`src/rtl/cacheline_adapter_if.sv`:
```
`default_nettype none
// ============================================================================
// Module      : cacheline_adapter_if
// Description : Bundles the cache-side DFP port and the burst-memory port of
//               the cache-line adapter.
//               slave  : adapter view. It serves the cache (dfp_*) and drives
//                        the burst memory (bmem_*).
//               master : environment view. This is the cache together with
//                        the memory model.
//               DFP    : dfp_addr, dfp_read, dfp_write, dfp_wdata  -> adapter
//                        dfp_resp, dfp_rdata                      <- adapter
//               BMEM   : bmem_addr, bmem_read, bmem_write,
//                        bmem_wdata                               <- adapter
//                        bmem_ready, bmem_rvalid, bmem_rdata      -> adapter
// Revision    : 1.0 - initial release
// ============================================================================
interface cacheline_adapter_if #(
   parameter int ADDR_W = 32,
   parameter int LINE_W = 256,
   parameter int BEAT_W = 64
);
   logic [ADDR_W-1:0] dfp_addr;
   logic              dfp_read;
   logic              dfp_write;
   logic [LINE_W-1:0] dfp_wdata;
   logic              dfp_resp;
   logic [LINE_W-1:0] dfp_rdata;

   logic [ADDR_W-1:0] bmem_addr;
   logic              bmem_read;
   logic              bmem_write;
   logic [BEAT_W-1:0] bmem_wdata;
   logic              bmem_ready;
   logic              bmem_rvalid;
   logic [BEAT_W-1:0] bmem_rdata;

   modport slave (
      input  dfp_addr, dfp_read, dfp_write, dfp_wdata,
      output dfp_resp, dfp_rdata,
      output bmem_addr, bmem_read, bmem_write, bmem_wdata,
      input  bmem_ready, bmem_rvalid, bmem_rdata
   );

   modport master (
      output dfp_addr, dfp_read, dfp_write, dfp_wdata,
      input  dfp_resp, dfp_rdata,
      input  bmem_addr, bmem_read, bmem_write, bmem_wdata,
      output bmem_ready, bmem_rvalid, bmem_rdata
   );
endinterface
`default_nettype wire

```
`src/rtl/cacheline_adapter.sv`:
```
`default_nettype none
// ============================================================================
// Module      : cacheline_adapter
// Description : Cache-line / burst-memory adapter. It turns a line fill into
//               a burst read and a line writeback into a burst write of
//               LINE_W/BEAT_W beats. A single FSM handles both directions:
//               IDLE -> RD_REQ -> RD_DATA -> RESP and IDLE -> WR_DATA -> RESP.
//               Optional macro CACHELINE_ADAPTER_LINEBUF_EN adds a one-line
//               buffer. A repeated fill of the most recently filled line is
//               then answered without any memory traffic.
// Ports       : clk, rst  - clock and synchronous active-high reset
//               bus       - cacheline_adapter_if.slave (dfp_* and bmem_*)
// Parameters  : ADDR_W (byte address width), LINE_W (line bits),
//               BEAT_W (beat bits). LINE_W/BEAT_W must be a power of two
//               and at least 2.
// Revision    : 1.0 - initial release
// ============================================================================
module cacheline_adapter #(
   parameter int ADDR_W = 32,
   parameter int LINE_W = 256,
   parameter int BEAT_W = 64
) (
   input  wire logic             clk,
   input  wire logic             rst,
   cacheline_adapter_if.slave    bus
);

   localparam int BEATS = LINE_W / BEAT_W;
   localparam int OFF_W = $clog2(LINE_W / 8);
   localparam int CNT_W = $clog2(BEATS);
   localparam int TAG_W = ADDR_W - OFF_W;

   localparam logic [CNT_W-1:0] C_LAST_BEAT = CNT_W'(BEATS - 1);

   localparam logic [2:0] S_IDLE    = 3'd0;
   localparam logic [2:0] S_RD_REQ  = 3'd1;
   localparam logic [2:0] S_RD_DATA = 3'd2;
   localparam logic [2:0] S_WR_DATA = 3'd3;
   localparam logic [2:0] S_RESP    = 3'd4;

   logic [2:0]        r_state;
   logic [2:0]        w_state_nxt;
   logic [TAG_W-1:0]  r_tag;      // line address of the active transaction
   logic [CNT_W-1:0]  r_cnt;      // beat index within the burst
   logic [LINE_W-1:0] r_line;     // write line to send, or read line being assembled
   logic              r_rd;       // active transaction is a fill (selects dfp_rdata)

   logic [TAG_W-1:0]  w_req_tag;
   logic              w_buf_hit;
   logic [LINE_W-1:0] w_buf_line;
   logic [BEAT_W-1:0] w_beat [BEATS];

   assign w_req_tag = bus.dfp_addr[ADDR_W-1:OFF_W];

   // Split the line into beats so the outgoing write beat is a plain mux on r_cnt.
   for (genvar g = 0; g < BEATS; g++) begin : g_beat
      assign w_beat[g] = r_line[g*BEAT_W +: BEAT_W];
   end

`ifdef CACHELINE_ADAPTER_LINEBUF_EN
   logic              r_buf_valid;
   logic [TAG_W-1:0]  r_buf_tag;
   logic [LINE_W-1:0] r_buf_line;

   assign w_buf_hit  = r_buf_valid && (r_buf_tag == w_req_tag);
   assign w_buf_line = r_buf_line;

   // Load on every completed fill. Invalidate on a writeback to the buffered
   // line so that a later fill fetches the fresh data from memory.
   always_ff @(posedge clk) begin
      if (rst) begin
         r_buf_valid <= 1'b0;
         r_buf_tag   <= '0;
         r_buf_line  <= '0;
      end else if (r_state == S_RESP && r_rd) begin
         r_buf_valid <= 1'b1;
         r_buf_tag   <= r_tag;
         r_buf_line  <= r_line;
      end else if (r_state == S_IDLE && bus.dfp_write && w_buf_hit) begin
         r_buf_valid <= 1'b0;
      end
   end
`else
   assign w_buf_hit  = 1'b0;
   assign w_buf_line = '0;
`endif

   // ---------------------------------------------------------------- state register
   always_ff @(posedge clk) begin
      if (rst) begin
         r_state <= S_IDLE;
      end else begin
         r_state <= w_state_nxt;
      end
   end

   // ---------------------------------------------------------------- next state
   always_comb begin
      w_state_nxt = r_state;
      case (r_state)
         S_IDLE: begin
            // A writeback takes priority over a fill when both are requested.
            if (bus.dfp_write) begin
               w_state_nxt = S_WR_DATA;
            end else if (bus.dfp_read) begin
               w_state_nxt = w_buf_hit ? S_RESP : S_RD_REQ;
            end
         end
         S_RD_REQ: begin
            if (bus.bmem_ready) begin
               w_state_nxt = S_RD_DATA;
            end
         end
         S_RD_DATA: begin
            if (bus.bmem_rvalid && r_cnt == C_LAST_BEAT) begin
               w_state_nxt = S_RESP;
            end
         end
         S_WR_DATA: begin
            if (bus.bmem_ready && r_cnt == C_LAST_BEAT) begin
               w_state_nxt = S_RESP;
            end
         end
         S_RESP: begin
            w_state_nxt = S_IDLE;
         end
         default: begin
            w_state_nxt = S_IDLE;
         end
      endcase
   end

   // ---------------------------------------------------------------- outputs
   always_comb begin
      bus.dfp_resp   = 1'b0;
      bus.dfp_rdata  = '0;
      bus.bmem_addr  = '0;
      bus.bmem_read  = 1'b0;
      bus.bmem_write = 1'b0;
      bus.bmem_wdata = '0;
      case (r_state)
         S_RD_REQ: begin
            bus.bmem_read = 1'b1;
            bus.bmem_addr = {r_tag, {OFF_W{1'b0}}};
         end
         S_WR_DATA: begin
            bus.bmem_write = 1'b1;
            bus.bmem_addr  = {r_tag, {OFF_W{1'b0}}};
            bus.bmem_wdata = w_beat[r_cnt];
         end
         S_RESP: begin
            bus.dfp_resp  = 1'b1;
            bus.dfp_rdata = r_rd ? r_line : '0;
         end
         default: begin
         end
      endcase
   end

   // ---------------------------------------------------------------- datapath
   always_ff @(posedge clk) begin
      if (rst) begin
         r_tag  <= '0;
         r_cnt  <= '0;
         r_line <= '0;
         r_rd   <= 1'b0;
      end else begin
         case (r_state)
            S_IDLE: begin
               if (bus.dfp_write) begin
                  r_tag  <= w_req_tag;
                  r_cnt  <= '0;
                  r_line <= bus.dfp_wdata;
                  r_rd   <= 1'b0;
               end else if (bus.dfp_read) begin
                  r_tag  <= w_req_tag;
                  r_cnt  <= '0;
                  // On a buffer hit the FSM skips to RESP, so the line is taken from the buffer.
                  r_line <= w_buf_hit ? w_buf_line : '0;
                  r_rd   <= 1'b1;
               end
            end
            S_RD_DATA: begin
               // Beats may arrive with gaps. The counter advances only on rvalid.
               if (bus.bmem_rvalid) begin
                  for (int k = 0; k < BEATS; k++) begin
                     if (r_cnt == CNT_W'(k)) begin
                        r_line[k*BEAT_W +: BEAT_W] <= bus.bmem_rdata;
                     end
                  end
                  r_cnt <= r_cnt + 1'b1;
               end
            end
            S_WR_DATA: begin
               if (bus.bmem_ready) begin
                  r_cnt <= r_cnt + 1'b1;
               end
            end
            default: begin
            end
         endcase
      end
   end

endmodule
`default_nettype wire

```
`src/flat_wrapper.sv`:
```
// flat-port wrapper written by rule: the top's interface ports become plain ports
module cacheline_adapter_flat 
#(
   parameter int ADDR_W = 32,
   parameter int LINE_W = 256,
   parameter int BEAT_W = 64
)
  (clk, rst, bus_dfp_addr, bus_dfp_read, bus_dfp_write, bus_dfp_wdata, bus_dfp_resp, bus_dfp_rdata, bus_bmem_addr, bus_bmem_read, bus_bmem_write, bus_bmem_wdata, bus_bmem_ready, bus_bmem_rvalid, bus_bmem_rdata);
  cacheline_adapter_if #(.ADDR_W(ADDR_W), .LINE_W(LINE_W), .BEAT_W(BEAT_W)) bus_i ();
  input  wire logic clk;
  input  wire logic rst;
  input wire logic [$bits(bus_i.dfp_addr)-1:0] bus_dfp_addr;
  input wire logic [$bits(bus_i.dfp_read)-1:0] bus_dfp_read;
  input wire logic [$bits(bus_i.dfp_write)-1:0] bus_dfp_write;
  input wire logic [$bits(bus_i.dfp_wdata)-1:0] bus_dfp_wdata;
  output wire logic [$bits(bus_i.dfp_resp)-1:0] bus_dfp_resp;
  output wire logic [$bits(bus_i.dfp_rdata)-1:0] bus_dfp_rdata;
  output wire logic [$bits(bus_i.bmem_addr)-1:0] bus_bmem_addr;
  output wire logic [$bits(bus_i.bmem_read)-1:0] bus_bmem_read;
  output wire logic [$bits(bus_i.bmem_write)-1:0] bus_bmem_write;
  output wire logic [$bits(bus_i.bmem_wdata)-1:0] bus_bmem_wdata;
  input wire logic [$bits(bus_i.bmem_ready)-1:0] bus_bmem_ready;
  input wire logic [$bits(bus_i.bmem_rvalid)-1:0] bus_bmem_rvalid;
  input wire logic [$bits(bus_i.bmem_rdata)-1:0] bus_bmem_rdata;
  assign bus_i.dfp_addr = bus_dfp_addr;
  assign bus_i.dfp_read = bus_dfp_read;
  assign bus_i.dfp_write = bus_dfp_write;
  assign bus_i.dfp_wdata = bus_dfp_wdata;
  assign bus_dfp_resp = bus_i.dfp_resp;
  assign bus_dfp_rdata = bus_i.dfp_rdata;
  assign bus_bmem_addr = bus_i.bmem_addr;
  assign bus_bmem_read = bus_i.bmem_read;
  assign bus_bmem_write = bus_i.bmem_write;
  assign bus_bmem_wdata = bus_i.bmem_wdata;
  assign bus_i.bmem_ready = bus_bmem_ready;
  assign bus_i.bmem_rvalid = bus_bmem_rvalid;
  assign bus_i.bmem_rdata = bus_bmem_rdata;
  cacheline_adapter #(.ADDR_W(ADDR_W), .LINE_W(LINE_W), .BEAT_W(BEAT_W)) u_core (.clk(clk), .rst(rst), .bus(bus_i));
endmodule
```
`config.mk`:
```
export PLATFORM = ihp-sg13g2
export DESIGN_NAME = cacheline_adapter_flat
export DESIGN_NICKNAME = d
export VERILOG_FILES = /design/src/rtl/cacheline_adapter_if.sv /design/src/rtl/cacheline_adapter.sv /design/src/flat_wrapper.sv
export SDC_FILE = /design/constraint.sdc
export NUM_CORES = 1
export LEC_CHECK = 0
export BUFFER_PORTS_ARGS = -buffer_cell sg13g2_buf_2
export CORE_MARGIN = 24
export CORE_UTILIZATION = 50
export CTS_CLUSTER_SIZE = 4
export DETAILED_ROUTE_END_ITERATION = 12
export PLACE_DENSITY = 0.76
export SETUP_SLACK_MARGIN = 0.3
export SYNTH_ARGS = -nofsm -noshare
export SYNTH_HDL_FRONTEND = slang
export SYNTH_SLANG_ARGS = --single-unit
```
`constraint.sdc`:
```
create_clock -name clk -period 1.8 [get_ports clk]
set_clock_uncertainty 0.15 [all_clocks]
set_input_delay 0.45 -clock clk [delete_from_list [all_inputs] [get_ports clk]]
set_output_delay 0.45 -clock clk [all_outputs]
set_load 0.02 [all_outputs]
```
`ihp-sg13g2_excerpts/config.mk`:
```
# From ihp-sg13g2/config.mk (excerpt)
# A value set with ?= is a default, which the design's own settings replace.
export DONT_USE_CELLS += \
sg13g2_lgcp_1 \
sg13g2_sighold \
sg13g2_slgcp_1 \
sg13g2_dfrbp_2
export CORE_MARGIN ?= 17.5
export PLACE_DENSITY ?= 0.65
export MIN_ROUTING_LAYER    ?= Metal2
export MAX_ROUTING_LAYER    ?= Metal5
```
`ihp-sg13g2_excerpts/tech.lef`:
```
# From ihp-sg13g2/lef/sg13g2_tech.lef (excerpt)
LAYER Metal1
  TYPE ROUTING ;
  DIRECTION HORIZONTAL ;
  PITCH 0.42 ;
  WIDTH 0.16 ;
END Metal1
LAYER Metal2
  TYPE ROUTING ;
  DIRECTION VERTICAL ;
  PITCH 0.48 ;
  WIDTH 0.20 ;
END Metal2
LAYER Metal3
  TYPE ROUTING ;
  DIRECTION HORIZONTAL ;
  PITCH 0.42 ;
  WIDTH 0.20 ;
END Metal3
LAYER Metal4
  TYPE ROUTING ;
  DIRECTION VERTICAL ;
  PITCH 0.48 ;
  WIDTH 0.20 ;
END Metal4
LAYER Metal5
  TYPE ROUTING ;
  DIRECTION HORIZONTAL ;
  PITCH 0.42 ;
  WIDTH 0.20 ;
END Metal5
# From ihp-sg13g2/lef/sg13g2_stdcell.lef (excerpt)
SITE CoreSite
  CLASS CORE ;
  SIZE 0.48 BY 3.78 ;
END CoreSite
```
`ihp-sg13g2_excerpts/setRC.tcl`:
```
# From ihp-sg13g2/setRC.tcl (excerpt)
# kohm/um and pF/um, for estimates until the routed wires are extracted.
set_layer_rc -layer Metal2 -resistance 2.53519E-03 -capacitance 1.69121E-04
set_layer_rc -layer Metal3 -resistance 1.54329E-03 -capacitance 1.82832E-04
set_layer_rc -layer Metal4 -resistance 6.31424E-04 -capacitance 1.66454E-04
set_layer_rc -layer Metal5 -resistance 6.84051E-04 -capacitance 8.57431E-05
set_wire_rc -signal -resistance 2.07259E-03 -capacitance 1.73072E-04
set_wire_rc -clock -resistance 2.48603E-03 -capacitance 1.44812E-04
```
`ihp-sg13g2_excerpts/cells.lib`:
```
/* Excerpt of the cell library that the flow read, with its values unchanged. Cells: for some kinds
   of gate, the type with the most total area after synthesis (run 1). It also covers part of the
   worst setup path after layout (run 1). Some of that path's arcs have their delay table, with only
   the index points near the path's slews and loads. Further tables are examples, with their first
   few index points only. Other cells, attributes and tables are omitted. */
/* ihp-sg13g2/lib/sg13g2_stdcell_typ_1p20V_25C.lib */
library (sg13g2_stdcell_typ_1p20V_25C) {
  delay_model : table_lookup;
  capacitive_load_unit (1,pf);
  leakage_power_unit : "1pW";
  time_unit : "1ns";
  voltage_unit : "1V";
  nom_temperature : 25;
  nom_voltage : 1.2;
  operating_conditions (sg13g2_stdcell_typ_1p20V_25C) {
    process : 1;
    temperature : 25;
    voltage : 1.2;
  }
  lu_table_template (TIMING_DELAY_7x7ds1) {
    variable_1 : input_net_transition;
    variable_2 : total_output_net_capacitance;
  }
  power_lut_template (passive_POWER_7x1ds1) {
    variable_1 : input_transition_time;
  }
  cell (sg13g2_a21oi_1) {
    area : 9.072;
    cell_leakage_power : 114.477;
    pin (Y) {
      direction : "output";
      function : "!((A1*A2)+B1)";
      max_capacitance : 0.3;
    }
    pin (A1) {
      direction : "input";
      capacitance : 0.00301392;
    }
    pin (A2) {
      direction : "input";
      capacitance : 0.00304949;
    }
    pin (B1) {
      direction : "input";
      capacitance : 0.00287829;
    }
  }
  cell (sg13g2_and2_1) {
    area : 9.072;
    cell_leakage_power : 137.61;
    pin (X) {
      direction : "output";
      function : "(A*B)";
      max_capacitance : 0.3;
    }
    pin (A) {
      direction : "input";
      capacitance : 0.00254256;
    }
    pin (B) {
      direction : "input";
      capacitance : 0.00253612;
    }
  }
  cell (sg13g2_and2_2) {
    area : 10.8864;
    pin (X) {
      direction : "output";
      function : "(A*B)";
      max_capacitance : 0.6;
      timing () {
        related_pin : "A";
        timing_sense : positive_unate;
        timing_type : combinational;
        cell_rise (TIMING_DELAY_7x7ds1) {
          index_1 ("0.0186, 0.0966");
          index_2 ("0.001, 0.0468");
          values ( \
            "0.0820807, 0.159907", \
            "0.118442, 0.19711" \
          );
        }
      }
    }
    pin (A) {
      direction : "input";
      capacitance : 0.00253864;
    }
    pin (B) {
      direction : "input";
      capacitance : 0.00255322;
    }
  }
  cell (sg13g2_and3_2) {
    area : 12.7008;
    pin (X) {
      direction : "output";
      function : "(A*B*C)";
      max_capacitance : 0.6;
      timing () {
        related_pin : "C";
        timing_sense : positive_unate;
        timing_type : combinational;
        cell_rise (TIMING_DELAY_7x7ds1) {
          index_1 ("0.0186, 0.0966, 0.174");
          index_2 ("0.001, 0.0468");
          values ( \
            "0.125011, 0.213921", \
            "0.155033, 0.24422", \
            "0.177916, 0.268346" \
          );
        }
      }
    }
    pin (A) {
      direction : "input";
      capacitance : 0.00255446;
    }
    pin (B) {
      direction : "input";
      capacitance : 0.00252396;
    }
    pin (C) {
      direction : "input";
      capacitance : 0.00252784;
    }
  }
  cell (sg13g2_buf_8) {
    area : 23.5872;
    pin (X) {
      direction : "output";
      function : "A";
      max_capacitance : 2.4;
      timing () {
        related_pin : "A";
        timing_sense : positive_unate;
        timing_type : combinational;
        cell_rise (TIMING_DELAY_7x7ds1) {
          index_1 ("0.0186, 0.0966, 0.174");
          index_2 ("0.001, 0.1872");
          values ( \
            "0.0558704, 0.128711", \
            "0.0936785, 0.167695", \
            "0.118276, 0.194256" \
          );
        }
      }
    }
    pin (A) {
      direction : "input";
      capacitance : 0.00856578;
    }
  }
  cell (sg13g2_dfrbpq_1) {
    area : 48.9888;
    cell_leakage_power : 510.516;
    pin (Q) {
      direction : "output";
      function : "IQ";
      max_capacitance : 0.3;
    }
    pin (CLK) {
      direction : "input";
      capacitance : 0.00276968;
      internal_power () {
        rise_power (passive_POWER_7x1ds1) {
          index_1 ("0.0186, 0.0966");
          values ( \
            "0.0110468, 0.0106605" \
          );
        }
      }
    }
    pin (D) {
      direction : "input";
      capacitance : 0.00141962;
    }
    pin (RESET_B) {
      direction : "input";
      capacitance : 0.00508666;
    }
    ff (IQ,IQN) {
      clear : "RESET_B'";
      clocked_on : "CLK";
      next_state : "D";
    }
  }
  cell (sg13g2_dfrbpq_2) {
    area : 50.8032;
    pin (Q) {
      direction : "output";
      function : "IQ";
      max_capacitance : 0.6;
      timing () {
        related_pin : "CLK";
        timing_sense : non_unate;
        timing_type : rising_edge;
        cell_rise (TIMING_DELAY_7x7ds1) {
          index_1 ("0.0186, 0.0966");
          index_2 ("0.001, 0.0468");
          values ( \
            "0.167479, 0.239245", \
            "0.205028, 0.276785" \
          );
        }
      }
    }
    pin (CLK) {
      direction : "input";
      capacitance : 0.00277906;
    }
    pin (D) {
      direction : "input";
      capacitance : 0.00142328;
    }
    pin (RESET_B) {
      direction : "input";
      capacitance : 0.00513072;
    }
    ff (IQ,IQN) {
      clear : "RESET_B'";
      clocked_on : "CLK";
      next_state : "D";
    }
  }
  cell (sg13g2_nor4_2) {
    area : 21.7728;
    cell_leakage_power : 199.535;
    pin (Y) {
      direction : "output";
      function : "!(A+B+C+D)";
      max_capacitance : 0.6;
    }
    pin (A) {
      direction : "input";
      capacitance : 0.00575888;
    }
    pin (B) {
      direction : "input";
      capacitance : 0.00571716;
    }
    pin (C) {
      direction : "input";
      capacitance : 0.00567206;
    }
    pin (D) {
      direction : "input";
      capacitance : 0.00553397;
    }
  }
}
```
## The excerpt's cells in the synthesized netlist (run 1)

Instances and area:

| cell | number | area (um^2) |
|---|---|---|
| dfrbpq_1 | 289 | 14157.8 |
| nor4_2 | 240 | 5225.5 |
| a21oi_1 | 525 | 4762.8 |
| and2_1 | 350 | 3175.2 |
| buf_8 | 122 | 2877.6 |
| and3_2 | 1 | 12.7 |
| types not in the excerpt (29) | 1045 | 11913.3 |
| total | 2572 | 42124.9 |

## Slew, load and delay along the final worst setup path (run 1)

With extracted wires. A load is pins plus wire; the timer also models wire resistance, so a delay can differ from the table's value at that load.

- Path kind: reg-to-output
- Clock arrival at the launching flip-flop: 0.3150 ns

Arcs:

| cell | arc | edge in and out | wire delay to the input (ns) | slew at the input (ns) | fanout | load (pF) | cell delay (ns) | arrival at the output (ns) |
|---|---|---|---|---|---|---|---|---|
| dfrbpq_2 | CLK to Q | rise to rise | 0.0000 | 0.0210 | 3 | 0.0281 | 0.2108 | 0.5258 |
| and3_2 | C to X | rise to rise | 0.0004 | 0.0682 | 2 | 0.0100 | 0.1616 | 0.6879 |
| and2_2 | A to X | rise to rise | 0.0001 | 0.0461 | 2 | 0.0302 | 0.1444 | 0.8324 |
| buf_8 | A to X | rise to rise | 0.0003 | 0.0770 | 5 | 0.0639 | 0.1085 | 0.9412 |
| buf_2 | A to X | rise to rise | 0.0018 | 0.0454 | 1 | 0.0165 | 0.0927 | 1.0357 |
| buf_8 | A to X | rise to rise | 0.0005 | 0.0445 | 8 | 0.0462 | 0.0857 | 1.1219 |
| buf_1 | A to X | rise to rise | 0.0007 | 0.0359 | 2 | 0.0114 | 0.0876 | 1.2102 |
| and2_2 | A to X | rise to rise | 0.0002 | 0.0551 | 1 | 0.0110 | 0.1161 | 1.3265 |
| buf_8 | A to X | rise to rise | 0.0001 | 0.0407 | 1 | 0.0304 | 0.0779 | 1.4045 |

- Arrival time: 1.4052 ns
- Data required time: 1.2000 ns
- Slack: -0.2052 ns

==> results of run 1 <==
repair_timing:
| item | in CTS | in global routing |
|---|---|---|
| cloned | 0 | 0 |
| pin swaps | 3 | 4 |
| setup buffers | 11 | 16 |
| endpoints found under the setup margin | 610 | 636 |
| endpoints found under the hold margin | 0 | 0 |
| gates resized for setup | 189 | 165 |
how the worst max path moves through the flow:
| stage | to | slack (ns) | depth (start not counted) |
|---|---|---|---|
| after floorplan | bus_dfp_rdata[105] | 0.20 | 9 |
| after global placement | u_core.r_line[56]$_SDFFE_PP0P_ | 0.05 | 7 |
| after detailed placement | u_core.r_line[9]$_SDFFE_PP0P_ | -0.04 | 9 |
| after CTS | bus_dfp_rdata[154] | -0.23 | 8 |
| after global routing | bus_dfp_rdata[36] | -0.35 | 8 |
| final | bus_dfp_rdata[11] | -0.21 | 8 |
flip-flops by register name, summed over array words and instances (netlist names):
register,count
u_core.r_cnt,2
u_core.r_line,256
u_core.r_rd,1
u_core.r_state,3
u_core.r_tag,27
cells in the mapped netlist (all sizes together):
cell | count | area [sq um]
a21oi | 545 | 5050
buf | 382 | 5760
and2 | 350 | 3180
nand2 | 315 | 2360
dfrbpq | 289 | 14200
nor3 | 261 | 2510
nor4 | 258 | 5420
and3 | 67 | 851
mux4 | 64 | 2440
nand3 | 7 | 63.5
nand2b | 6 | 59.9
nor2 | 6 | 47.2
nor2b | 6 | 65.3
inv | 4 | 23.6
o21ai | 4 | 36.3
dlygate4sd2 | 2 | 29.0
a22oi | 1 | 10.8
mux2 | 1 | 18.1
nand4 | 1 | 10.9
or4 | 1 | 14.5
tiehi | 1 | 7.26
tielo | 1 | 7.26
worst register-to-register path, stage by stage (launching register included):
cell and delay (ns):
dfrbpq_1 0.18, inv_1 0.04, buf_2 0.14, buf_1 0.15
buf_1 0.17, buf_1 0.20, buf_1 0.18, buf_1 0.18
a21oi_1 0.14, nor4_2 0.11, nor3_1 0.06
placed cells by master (no fill, tap or decap), drive strengths merged:
master  instances
buf          1404
a21oi         545
and2          350
nand2         315
tiehi         289
dfrbpq        289
nor3          261
nor4          258
and3           67
mux4           64
nand3           7
nand2b          6
nor2            6
inv             6
nor2b           6
tielo           5
o21ai           4
or4             1
nand4           1
a22oi           1
mux2            1
cell families after synthesis:
| logic type | count (synthesis) | synth area share [%] |
|---|---|---|
| DFF | 289 | 33.6 |
| AOI/OAI and AO/OA | 550 | 12.1 |
| muxes | 65 | 5.83 |
| and+or+nand+nor | 1278 | 34.6 |
| buffers and inverters | 388 | 13.8 |
| other | 2 | 0.0345 |
stage by stage:
step	cell area [sq um]	TNS, ns
3_3_place_gp	50700	0
6_report	58900	-36.81
5_1_grt	58900	-78.32
3_5_place_dp	50800	-0.111
4_1_cts	57300	-60.97
2_1_floorplan	44500	0
layout make-up:
| class | instances | area (sq um) | share of cell area [%] |
|---|---|---|---|
| Tie cell | 294 | 2130 | 3.62 |
| Timing Repair Buffer | 1303 | 15700 | 26.8 |
| Inverter | 4 | 34.5 | 0.0586 |
| Clock buffer | 101 | 4430 | 7.52 |
| Multi-Input combinational cell | 1893 | 22400 | 38.0 |
| Sequential cell | 289 | 14200 | 24.1 |
| Clock inverter | 2 | 12.7 | 0.0216 |
routing by layer:
| layer | global-route usage [%] | part of all wire [%] | vias up |
|---|---|---|---|
| Metal5 | 0.177 | 0.45 | - |
| Metal3 | 23.9 | 42 | 1683 |
| Metal2 | 38.7 | 49 | 12500 |
| Metal4 | 1.51 | 9.1 | 53 |
| Metal1 | - | - | 11700 |
report_power, final:
part	total [uW]	internal, uW	switching [uW]
combinational	14000	6490	7490
sequential	13400	11800	1580
clock	10700	7820	2890
==> flow_summary.json, run 1 <==
{
  "synth.avg_cell_area_sq_um": 16.4,
  "maxCapViolCount": 0,
  "drcViolationCount": 0,
  "syn_inst": 2572,
  "drv_fanout": 1,
  "cpMostUsedCell": "buf_8",
  "crit_chain": "and3_2 -> and2_2 -> buf_8 -> buf_2 -> buf_8 -> buf_1 -> and2_2 -> buf_8",
  "firstDrtPassIters": 5,
  "period_needed_ns": 2.01,
  "dpl.hpwl_um": 115000,
  "reg2regPathDepth": 10,
  "fillers": 3552,
  "portBuffers": 702,
  "htree_levels": 4,
  "routed_via_density": 6.67,
  "clk_path_buf_depth": 3,
  "clk_pin_slew_ns": 0.02,
  "cp-start-kind": "flip-flop",
  "fmax_ghz": 0.499,
  "status": "finished with violations",
  "worstMarginPinSlew_ns": 0.302,
  "cts_hold_buffers": 0,
  "pin_count": 713,
  "clk_latency_ns": 0.32,
  "path_delay_family": "buffers and inverters",
  "dieArea_sq_um": 114000,
  "routed-wl-metal3_um": 62500,
  "cts.sinks": 289,
  "initial_utilization_pct": 50.6,
  "cts_tree": "built",
  "worst_slew_margin_rel_pct": 87.9,
  "required_ns": 1.20,
  "num_antenna_cells": 0,
  "holdCritStartpoint": "bus_dfp_addr[30]",
  "p_total_uw": 38100,
  "postRouteAntennaNets": 0,
  "r2r_end": "u_core.r_line[154]$_SDFFE_PP0P_",
  "synth-seq-cells": 289,
  "final_cells": 3886,
  "cp-end-kind": "primary output",
  "finish.utilization_pct": 70.7,
  "hold_ws_ns": 0.147,
  "coreArea_sq_um": 83300,
  "yosysSeqAreaShare_pct": 33.6,
  "hold_violations": 0,
  "crit_arrival_ns": 1.41,
  "metal2_length_um": 73200,
  "wl_um": 150000,
  "tap_cells": 0,
  "path_max_fanout": 8,
  "drv_slew": 0,
  "grtUsageTotal_pct": 15.7,
  "cts_buffers": 90,
  "synth-warning-count": 1,
  "whs_path_depth": 3,
  "fp.dieW_um": 338,
  "r2r-start": "u_core.r_state[0]$_SDFFE_PP0P_",
  "setup_viol": 324,
  "die_h_um": 338,
  "critPathMaxStageDelay_ns": 0.21,
  "violations": "max-fanout violations, negative setup slack",
  "ir_worst_vdd_v": 0.0229,
  "path_class": "flip-flop to primary output",
  "placed_cells": 3756,
  "drt-initial-drc-count": 2286,
  "core.rowCount": 76,
  "grt_max_degree": 17,
  "reg2reg_slack_ns": -0.01,
  "leakagePower_uw": 2.15,
  "cp-startpoint": "u_core.r_state[2]$_SDFFE_PP0P_",
  "gp_congestion": 0.631,
  "synth_area_sq_um": 42100,
  "crit_slowest_cell": "dfrbpq_2",
  "rsz0062_at_grt": "true",
  "fin_crit_sh_pct": 111,
  "powerDensity_nw_per_um2": 647,
  "gr-total-overflow": 0,
  "min_to": "u_core.r_tag[25]$_SDFFE_PP0P_",
  "hp-class": "input port to flip-flop",
  "grt_pass1_vias": 24900,
  "wl_metal4_um": 13700,
  "path_buf_inv": 5,
  "fin_nets": 4233,
  "grt_pass1_wl_um": 202000,
  "timing.final.ws_setup_ns": -0.205,
  "routedWlPerCell_um": 38.6,
  "vias": 25900,
  "layout-drive-gt1-share_pct": 38.9,
  "antenna_found_initial": 0,
  "synth_cell_types": 35,
  "syn_to_final_growth_pct": 39.8,
  "dpl_worst_slack_ns": -0.0390,
  "cts-root-buf": "buf_16"
}
Note: power is estimated with default switching activity, not from simulation.
==> run 2: changes to the inputs <==
GPL_ROUTABILITY_DRIVEN = 0   (was default)
GPL_TIMING_DRIVEN = 0   (was default)
==> run 2 against run 1 <==
Net effect:
- the flow still finishes with violations (max-fanout violations, negative setup slack)
- clock power about the same
- die area unchanged
- critical path depth increased by 5
- first-iteration DRC count increased by 50%
- register-to-register slack got worse by 0.51 ns
- total power increased by 15%
- sequential share of layout area decreased by 2.8 points
- sequential cell count unchanged
- combinational power increased by 39%
- non-clock buffer count increased by 191
- largest power group unchanged
==> flow_summary.json, run 2 (synthesis results as in run 1) <==
{
  "fin_area_sq_um": 66700,
  "portBuffers": 699,
  "pin_count": 713,
  "routedWlPerCell_um": 48.0,
  "final_cells": 4076,
  "syn_to_final_growth_pct": 58.4,
  "drv_fanout": 1,
  "clk_pin_slew_ns": 0.02,
  "maxCapViolCount": 0,
  "vias": 29100,
  "reg2regPathDepth": 21,
  "r2r_end": "u_core.r_state[1]$_SDFFE_PP0P_",
  "largestRegisters": "u_core.r_line x256, u_core.r_tag x27, u_core.r_state x3",
  "ir_worst_vdd_v": 0.0148,
  "postRouteAntennaNets": 0,
  "drcViolationCount": 0,
  "clk_path_buf_depth": 3,
  "clk_latency_ns": 0.32,
  "grt_pass1_vias": 26500,
  "timing.final.ws_setup_ns": -0.545,
  "cts-root-buf": "buf_16",
  "clock_power_share_pct": 24.8,
  "setup_viol": 593,
  "power.switching_uw": 14300,
  "core.rowCount": 76,
  "fmax_ghz": 0.426,
  "fillers": 2870,
  "dieArea_sq_um": 114000,
  "tap_cells": 0,
  "cts_tree": "built",
  "cts_buffers": 90,
  "cts.sinks": 289,
  "cts_hold_buffers": 0,
  "rsz0062_at_grt": "true",
  "violations": "max-fanout violations, negative setup slack",
  "final_cell_mix": "buf_2, a21oi_1, buf_8",
  "drv_slew": 0,
  "num_antenna_cells": 0,
  "placed_cells": 3867,
  "layout-drive-gt1-share_pct": 44.0,
  "regArea_sq_um": 14200,
  "p_sw_share_pct": 32.7,
  "cp-end-kind": "primary output",
  "cp-startpoint": "u_core.r_state[1]$_SDFFE_PP0P_",
  "p_seq_share_pct": 30.7,
  "hold_ws_ns": 0.146,
  "die_h_um": 338,
  "path_delay_family": "buffers and inverters",
  "worstMarginPinSlew_ns": 0.434,
  "initial_utilization_pct": 50.6,
  "drt-initial-drc-count": 3423,
  "endpoint": "bus_dfp_rdata[177]",
  "cpMostUsedCell": "buf_16",
  "htree_levels": 4,
  "r2r-start": "u_core.r_state[0]$_SDFFE_PP0P_",
  "fp.dieW_um": 338,
  "grtUsageTotal_pct": 19.7,
  "largest_reg_flops": 256,
  "fin_crit_sh_pct": 130,
  "path_class": "flip-flop to primary output",
  "hp-class": "input port to flip-flop",
  "coreArea_sq_um": 83300,
  "internal-power_uw": 29400,
  "period_needed_ns": 2.35,
  "crit_chain": "buf_16 -> buf_16 -> buf_16 -> inv_8 -> and3_2 -> and2_2 -> buf_8 -> buf_16 -> buf_16 -> buf_16 -> buf_16 -> and2_2 -> buf_8",
  "path_max_fanout": 8,
  "crit_arrival_ns": 1.75,
  "crit_slowest_cell": "dfrbpq_2",
  "largest-register": "u_core.r_line",
  "required_ns": 1.20,
  "worst_slew_margin_rel_pct": 82.7,
  "fin_nets": 4424,
  "critPathMaxStageDelay_ns": 0.20,
  "gr-total-overflow": 0,
  "p_total_uw": 43700,
  "p_comb_share_pct": 44.5,
  "reg2reg_slack_ns": -0.52,
  "status": "finished with violations",
  "antenna_found_initial": 0,
  "hold_violations": 0,
  "dpl.hpwl_um": 145000,
  "grt_max_degree": 17,
  "path_buf_inv": 10,
  "leakagePower_uw": 1.94,
  "cp-start-kind": "flip-flop",
  "dpl_worst_slack_ns": -1.43,
  "routed_via_density": 7.15,
  "grt_pass1_wl_um": 243000,
  "powerDensity_nw_per_um2": 655,
  "firstDrtPassIters": 5,
  "multi_input_area_sq_um": 22500,
  "placed_area_sq_um": 53100,
  "layout_commonest_cell": "buf_2",
  "cp_num_cells": 13,
  "wl_um": 195000
}
[run 2: how the worst min path moves through the flow]
stage                                       from                       endpoint  slack (ns)  depth (start not counted)
finish                          bus_dfp_addr[24]  u_core.r_tag[19]$_SDFFE_PP0P_        0.15                          3
global route                    bus_dfp_addr[24]  u_core.r_tag[19]$_SDFFE_PP0P_         0.1                          3
CTS                             bus_dfp_addr[28]  u_core.r_tag[23]$_SDFFE_PP0P_        0.09                          3
detailed placement  u_core.r_tag[2]$_SDFFE_PP0P_   u_core.r_tag[2]$_SDFFE_PP0P_        0.14                          2
global placement        u_core.r_rd$_SDFFE_PP0P_       u_core.r_rd$_SDFFE_PP0P_        0.12                          2
floorplan               u_core.r_rd$_SDFFE_PP0P_       u_core.r_rd$_SDFFE_PP0P_        0.11                          2
[run 2: layout make-up]
cell class	instances	area share (%)
multi-input combinational	1893	33.8
clock inverter	2	0.0190
timing repair buffer	1110	24.9
inverter	4	0.0544
tie	294	3.20
sequential	289	21.2
clock buffer	100	6.63
buffer	384	10.1
[run 2: worst register-to-register path: stages (launching register included)]
cell	delay, ns
dfrbpq_2	0.20
buf_2	0.10
buf_8	0.08
buf_16	0.07
nor2b_2	0.11
buf_1	0.08
buf_1	0.06
buf_1	0.06
buf_1	0.07
buf_1	0.07
buf_1	0.07
buf_1	0.09
buf_1	0.09
buf_1	0.07
buf_1	0.07
buf_1	0.06
buf_1	0.07
buf_1	0.08
buf_1	0.10
nand3_1	0.14
nand3_1	0.13
mux2_1	0.19
[run 2: metal layers]
layer / track usage (%) / wire [um]
Metal2: 45.2 / 84100
Metal3: 31.5 / 82300
Metal4: 3.84 / 27600
Metal5: 0.0992 / 1530
[run 2: per-stage QoR]
stage	setup TNS (ns)	util, %
floorplan	0	-
global placement	-3.72	61.1
detailed placement	-525.62	63.7
CTS	-184.57	75.1
global route	-247.43	80.1
finish	-200.61	80.1
[run 2: repair_timing]
item	CTS	global route
setup buffers	35	71
gates resized for setup	530	363
pin swaps	16	20
endpoints found under the setup margin	638	638
[run 2: power by group through the flow]
stage,Clock (uW),Combinational (uW),Sequential [uW]
floorplan,0,11100,12500
global placement,0,14100,13100
detailed placement,0,15600,13200
CTS,10700,16800,13200
global route,11000,20100,13500
finish,10800,19400,13400
==> run 3: changes to the inputs <==
CORE_UTILIZATION = 56   (was 50)
CTS_BUF_LIST = sg13g2_buf_2   (was default)
PLACE_DENSITY = 0.84   (was 0.76)
==> run 3 against run 2 <==
Net effect:
- the run still ends with max-fanout violations, negative setup slack unresolved
- sequential cell count stayed put
- die area is 9.2% lower
- non-clock buffer count is 121 higher
- global-route usage is 1.5 points higher
- maximum frequency is 10% lower
==> flow_summary.json, run 3 (synthesis results as in run 1) <==
{
  "status": "finished with violations",
  "violations": "max-fanout violations, negative setup slack",
  "layout_commonest_cell": "buf_2",
  "htree_levels": 4,
  "rsz0062_at_grt": "true",
  "p_sw_share_pct": 38.4,
  "required_ns": 1.20,
  "path_max_fanout": 8,
  "grt_max_degree": 17,
  "firstDrtPassIters": 6,
  "hp-class": "input port to flip-flop",
  "grt_pass1_vias": 26700,
  "path_buf_inv": 9,
  "drcViolationCount": 0,
  "drv_fanout": 1,
  "dieArea_sq_um": 104000,
  "internal-power_uw": 21500,
  "worst_slew_margin_rel_pct": 76.8,
  "drt-initial-drc-count": 4305,
  "cts_buffers": 92,
  "timing.final.ws_setup_ns": -0.807,
  "cts.sinks": 289,
  "path_class": "flip-flop to primary output",
  "die_h_um": 322,
  "largestRegisters": "u_core.r_line x256, u_core.r_tag x27, u_core.r_state x3",
  "critPathMaxStageDelay_ns": 0.23,
  "tap_cells": 0,
  "gr-total-overflow": 0,
  "crit_arrival_ns": 2.01,
  "dpl_worst_slack_ns": -1.42,
  "clk_path_buf_depth": 3,
  "dpl.hpwl_um": 141000,
  "leakagePower_uw": 1.43,
  "postRouteAntennaNets": 0,
  "portBuffers": 699,
  "cpMostUsedCell": "buf_16",
  "cp-start-kind": "flip-flop",
  "wl_um": 206000,
  "antenna_found_initial": 1,
  "fp.dieW_um": 322,
  "cp-end-kind": "primary output",
  "routed_via_density": 7.54,
  "worstMarginPinSlew_ns": 0.581,
  "initial_utilization_pct": 57.3,
  "fin_nets": 4547,
  "coreArea_sq_um": 73600,
  "num_antenna_cells": 0,
  "fin_area_sq_um": 63900,
  "routedWlPerCell_um": 49.0,
  "setup_viol": 620,
  "pin_count": 713,
  "placed_area_sq_um": 53000,
  "p_total_uw": 34900,
  "ir_worst_vdd_v": 0.0142,
  "cts_tree": "built",
  "grt_pass1_wl_um": 241000,
  "grtUsageTotal_pct": 21.3,
  "core.rowCount": 71,
  "powerDensity_nw_per_um2": 547,
  "fin_crit_sh_pct": 145,
  "drv_slew": 0,
  "vias": 31700,
  "power.switching_uw": 13400,
  "cts-root-buf": "buf_2",
  "maxCapViolCount": 0,
  "clk_latency_ns": 0.57,
  "crit_chain": "buf_8 -> buf_4 -> and3_2 -> and2_2 -> buf_8 -> buf_16 -> buf_16 -> buf_16 -> buf_16 -> buf_16 -> and2_1 -> buf_2",
  "path_delay_family": "buffers and inverters",
  "clock_power_share_pct": 8.9,
  "largest-register": "u_core.r_line",
  "finish.utilization_pct": 86.8,
  "final_cell_mix": "buf_2, a21oi_1, buf_8",
  "clk_pin_slew_ns": 0.07,
  "layout-drive-gt1-share_pct": 39.9,
  "p_comb_share_pct": 52.9,
  "period_needed_ns": 2.61,
  "syn_to_final_growth_pct": 51.6,
  "hold_ws_ns": 0.0481,
  "largest_reg_flops": 256,
  "fmax_ghz": 0.384,
  "hold_violations": 0,
  "crit_slowest_cell": "dfrbpq_1",
  "p_seq_share_pct": 38.2
}
-- run 3: cell types whose count changed in the layout (fill, tap and decap cells not counted), moves of 15 or more --
cell and delta:
a21oi_1 +15, a21oi_2 -15, buf_1 +33, buf_16 -124
buf_2 +80, buf_8 -33, dlygate4sd3_1 +172
-- run 3: area by class of cell --
class                      count  area [sq um]
multi-input combinational   1893         22400
tie                          294          2130
fill                        2102          9680
inverter                       4          39.9
sequential                   289         14200
buffer                       384          6610
timing repair buffer        1231         17600
clock inverter                10          56.2
clock buffer                 100           907
-- run 3: stage by stage --
step | cells | setup TNS (ns)
after floorplan | 2864 | 0
after global placement | 3563 | -1.75
after detailed placement | 3860 | -450.86
after CTS | 4025 | -324.76
after global routing | 4205 | -430.12
final | 4205 | -366.47
-- run 3: final timing paths --
path	slack, ns	cells after the start	start	to
hold reg to reg	0.15	2	u_core.r_rd$_SDFFE_PP0P_	u_core.r_rd$_SDFFE_PP0P_
setup reg to reg	-0.75	13	u_core.r_state[0]$_SDFFE_PP0P_	u_core.r_line[155]$_SDFFE_PP0P_
setup / recovery	-0.81	12	u_core.r_state[2]$_SDFFE_PP0P_	bus_dfp_rdata[80]
hold / removal	0.05	5	bus_dfp_wdata[84]	u_core.r_line[84]$_SDFFE_PP0P_
-- run 3: tightest hold or removal path: stages --
cell	delay, ns
buf_2	0.06
nand2_1	0.04
a21oi_1	0.04
nor4_2	0.10
nor3_1	0.06
-- run 3: layer usage --
metal | up-vias | share of wire (%) | wire length [um] | track usage, %
Metal5 | - | 1.5 | 3120 | 0.254
Metal4 | 324 | 19 | 39400 | 4.43
Metal3 | 4159 | 39 | 81300 | 33.6
Metal2 | 14900 | 40 | 82200 | 48.6
Metal1 | 12300 | - | - | -
-- run 3: timing repair --
item	4_1_cts	5_1_grt
hold buffers	32	140
setup buffers	23	32
setup endpoints to repair	637	638
resized for setup	367	298
pin swaps	10	3
hold endpoints to repair	32	140
-- run 3: power groups by stage --
stage | registers, uW | logic (uW) | clock network [uW]
floorplan | 12500 | 11100 | 0
detailed placement | 13200 | 15600 | 0
CTS | 13100 | 16100 | 2800
global route | 13400 | 19000 | 3220
global placement | 13100 | 14000 | 0
finish | 13300 | 18500 | 3120
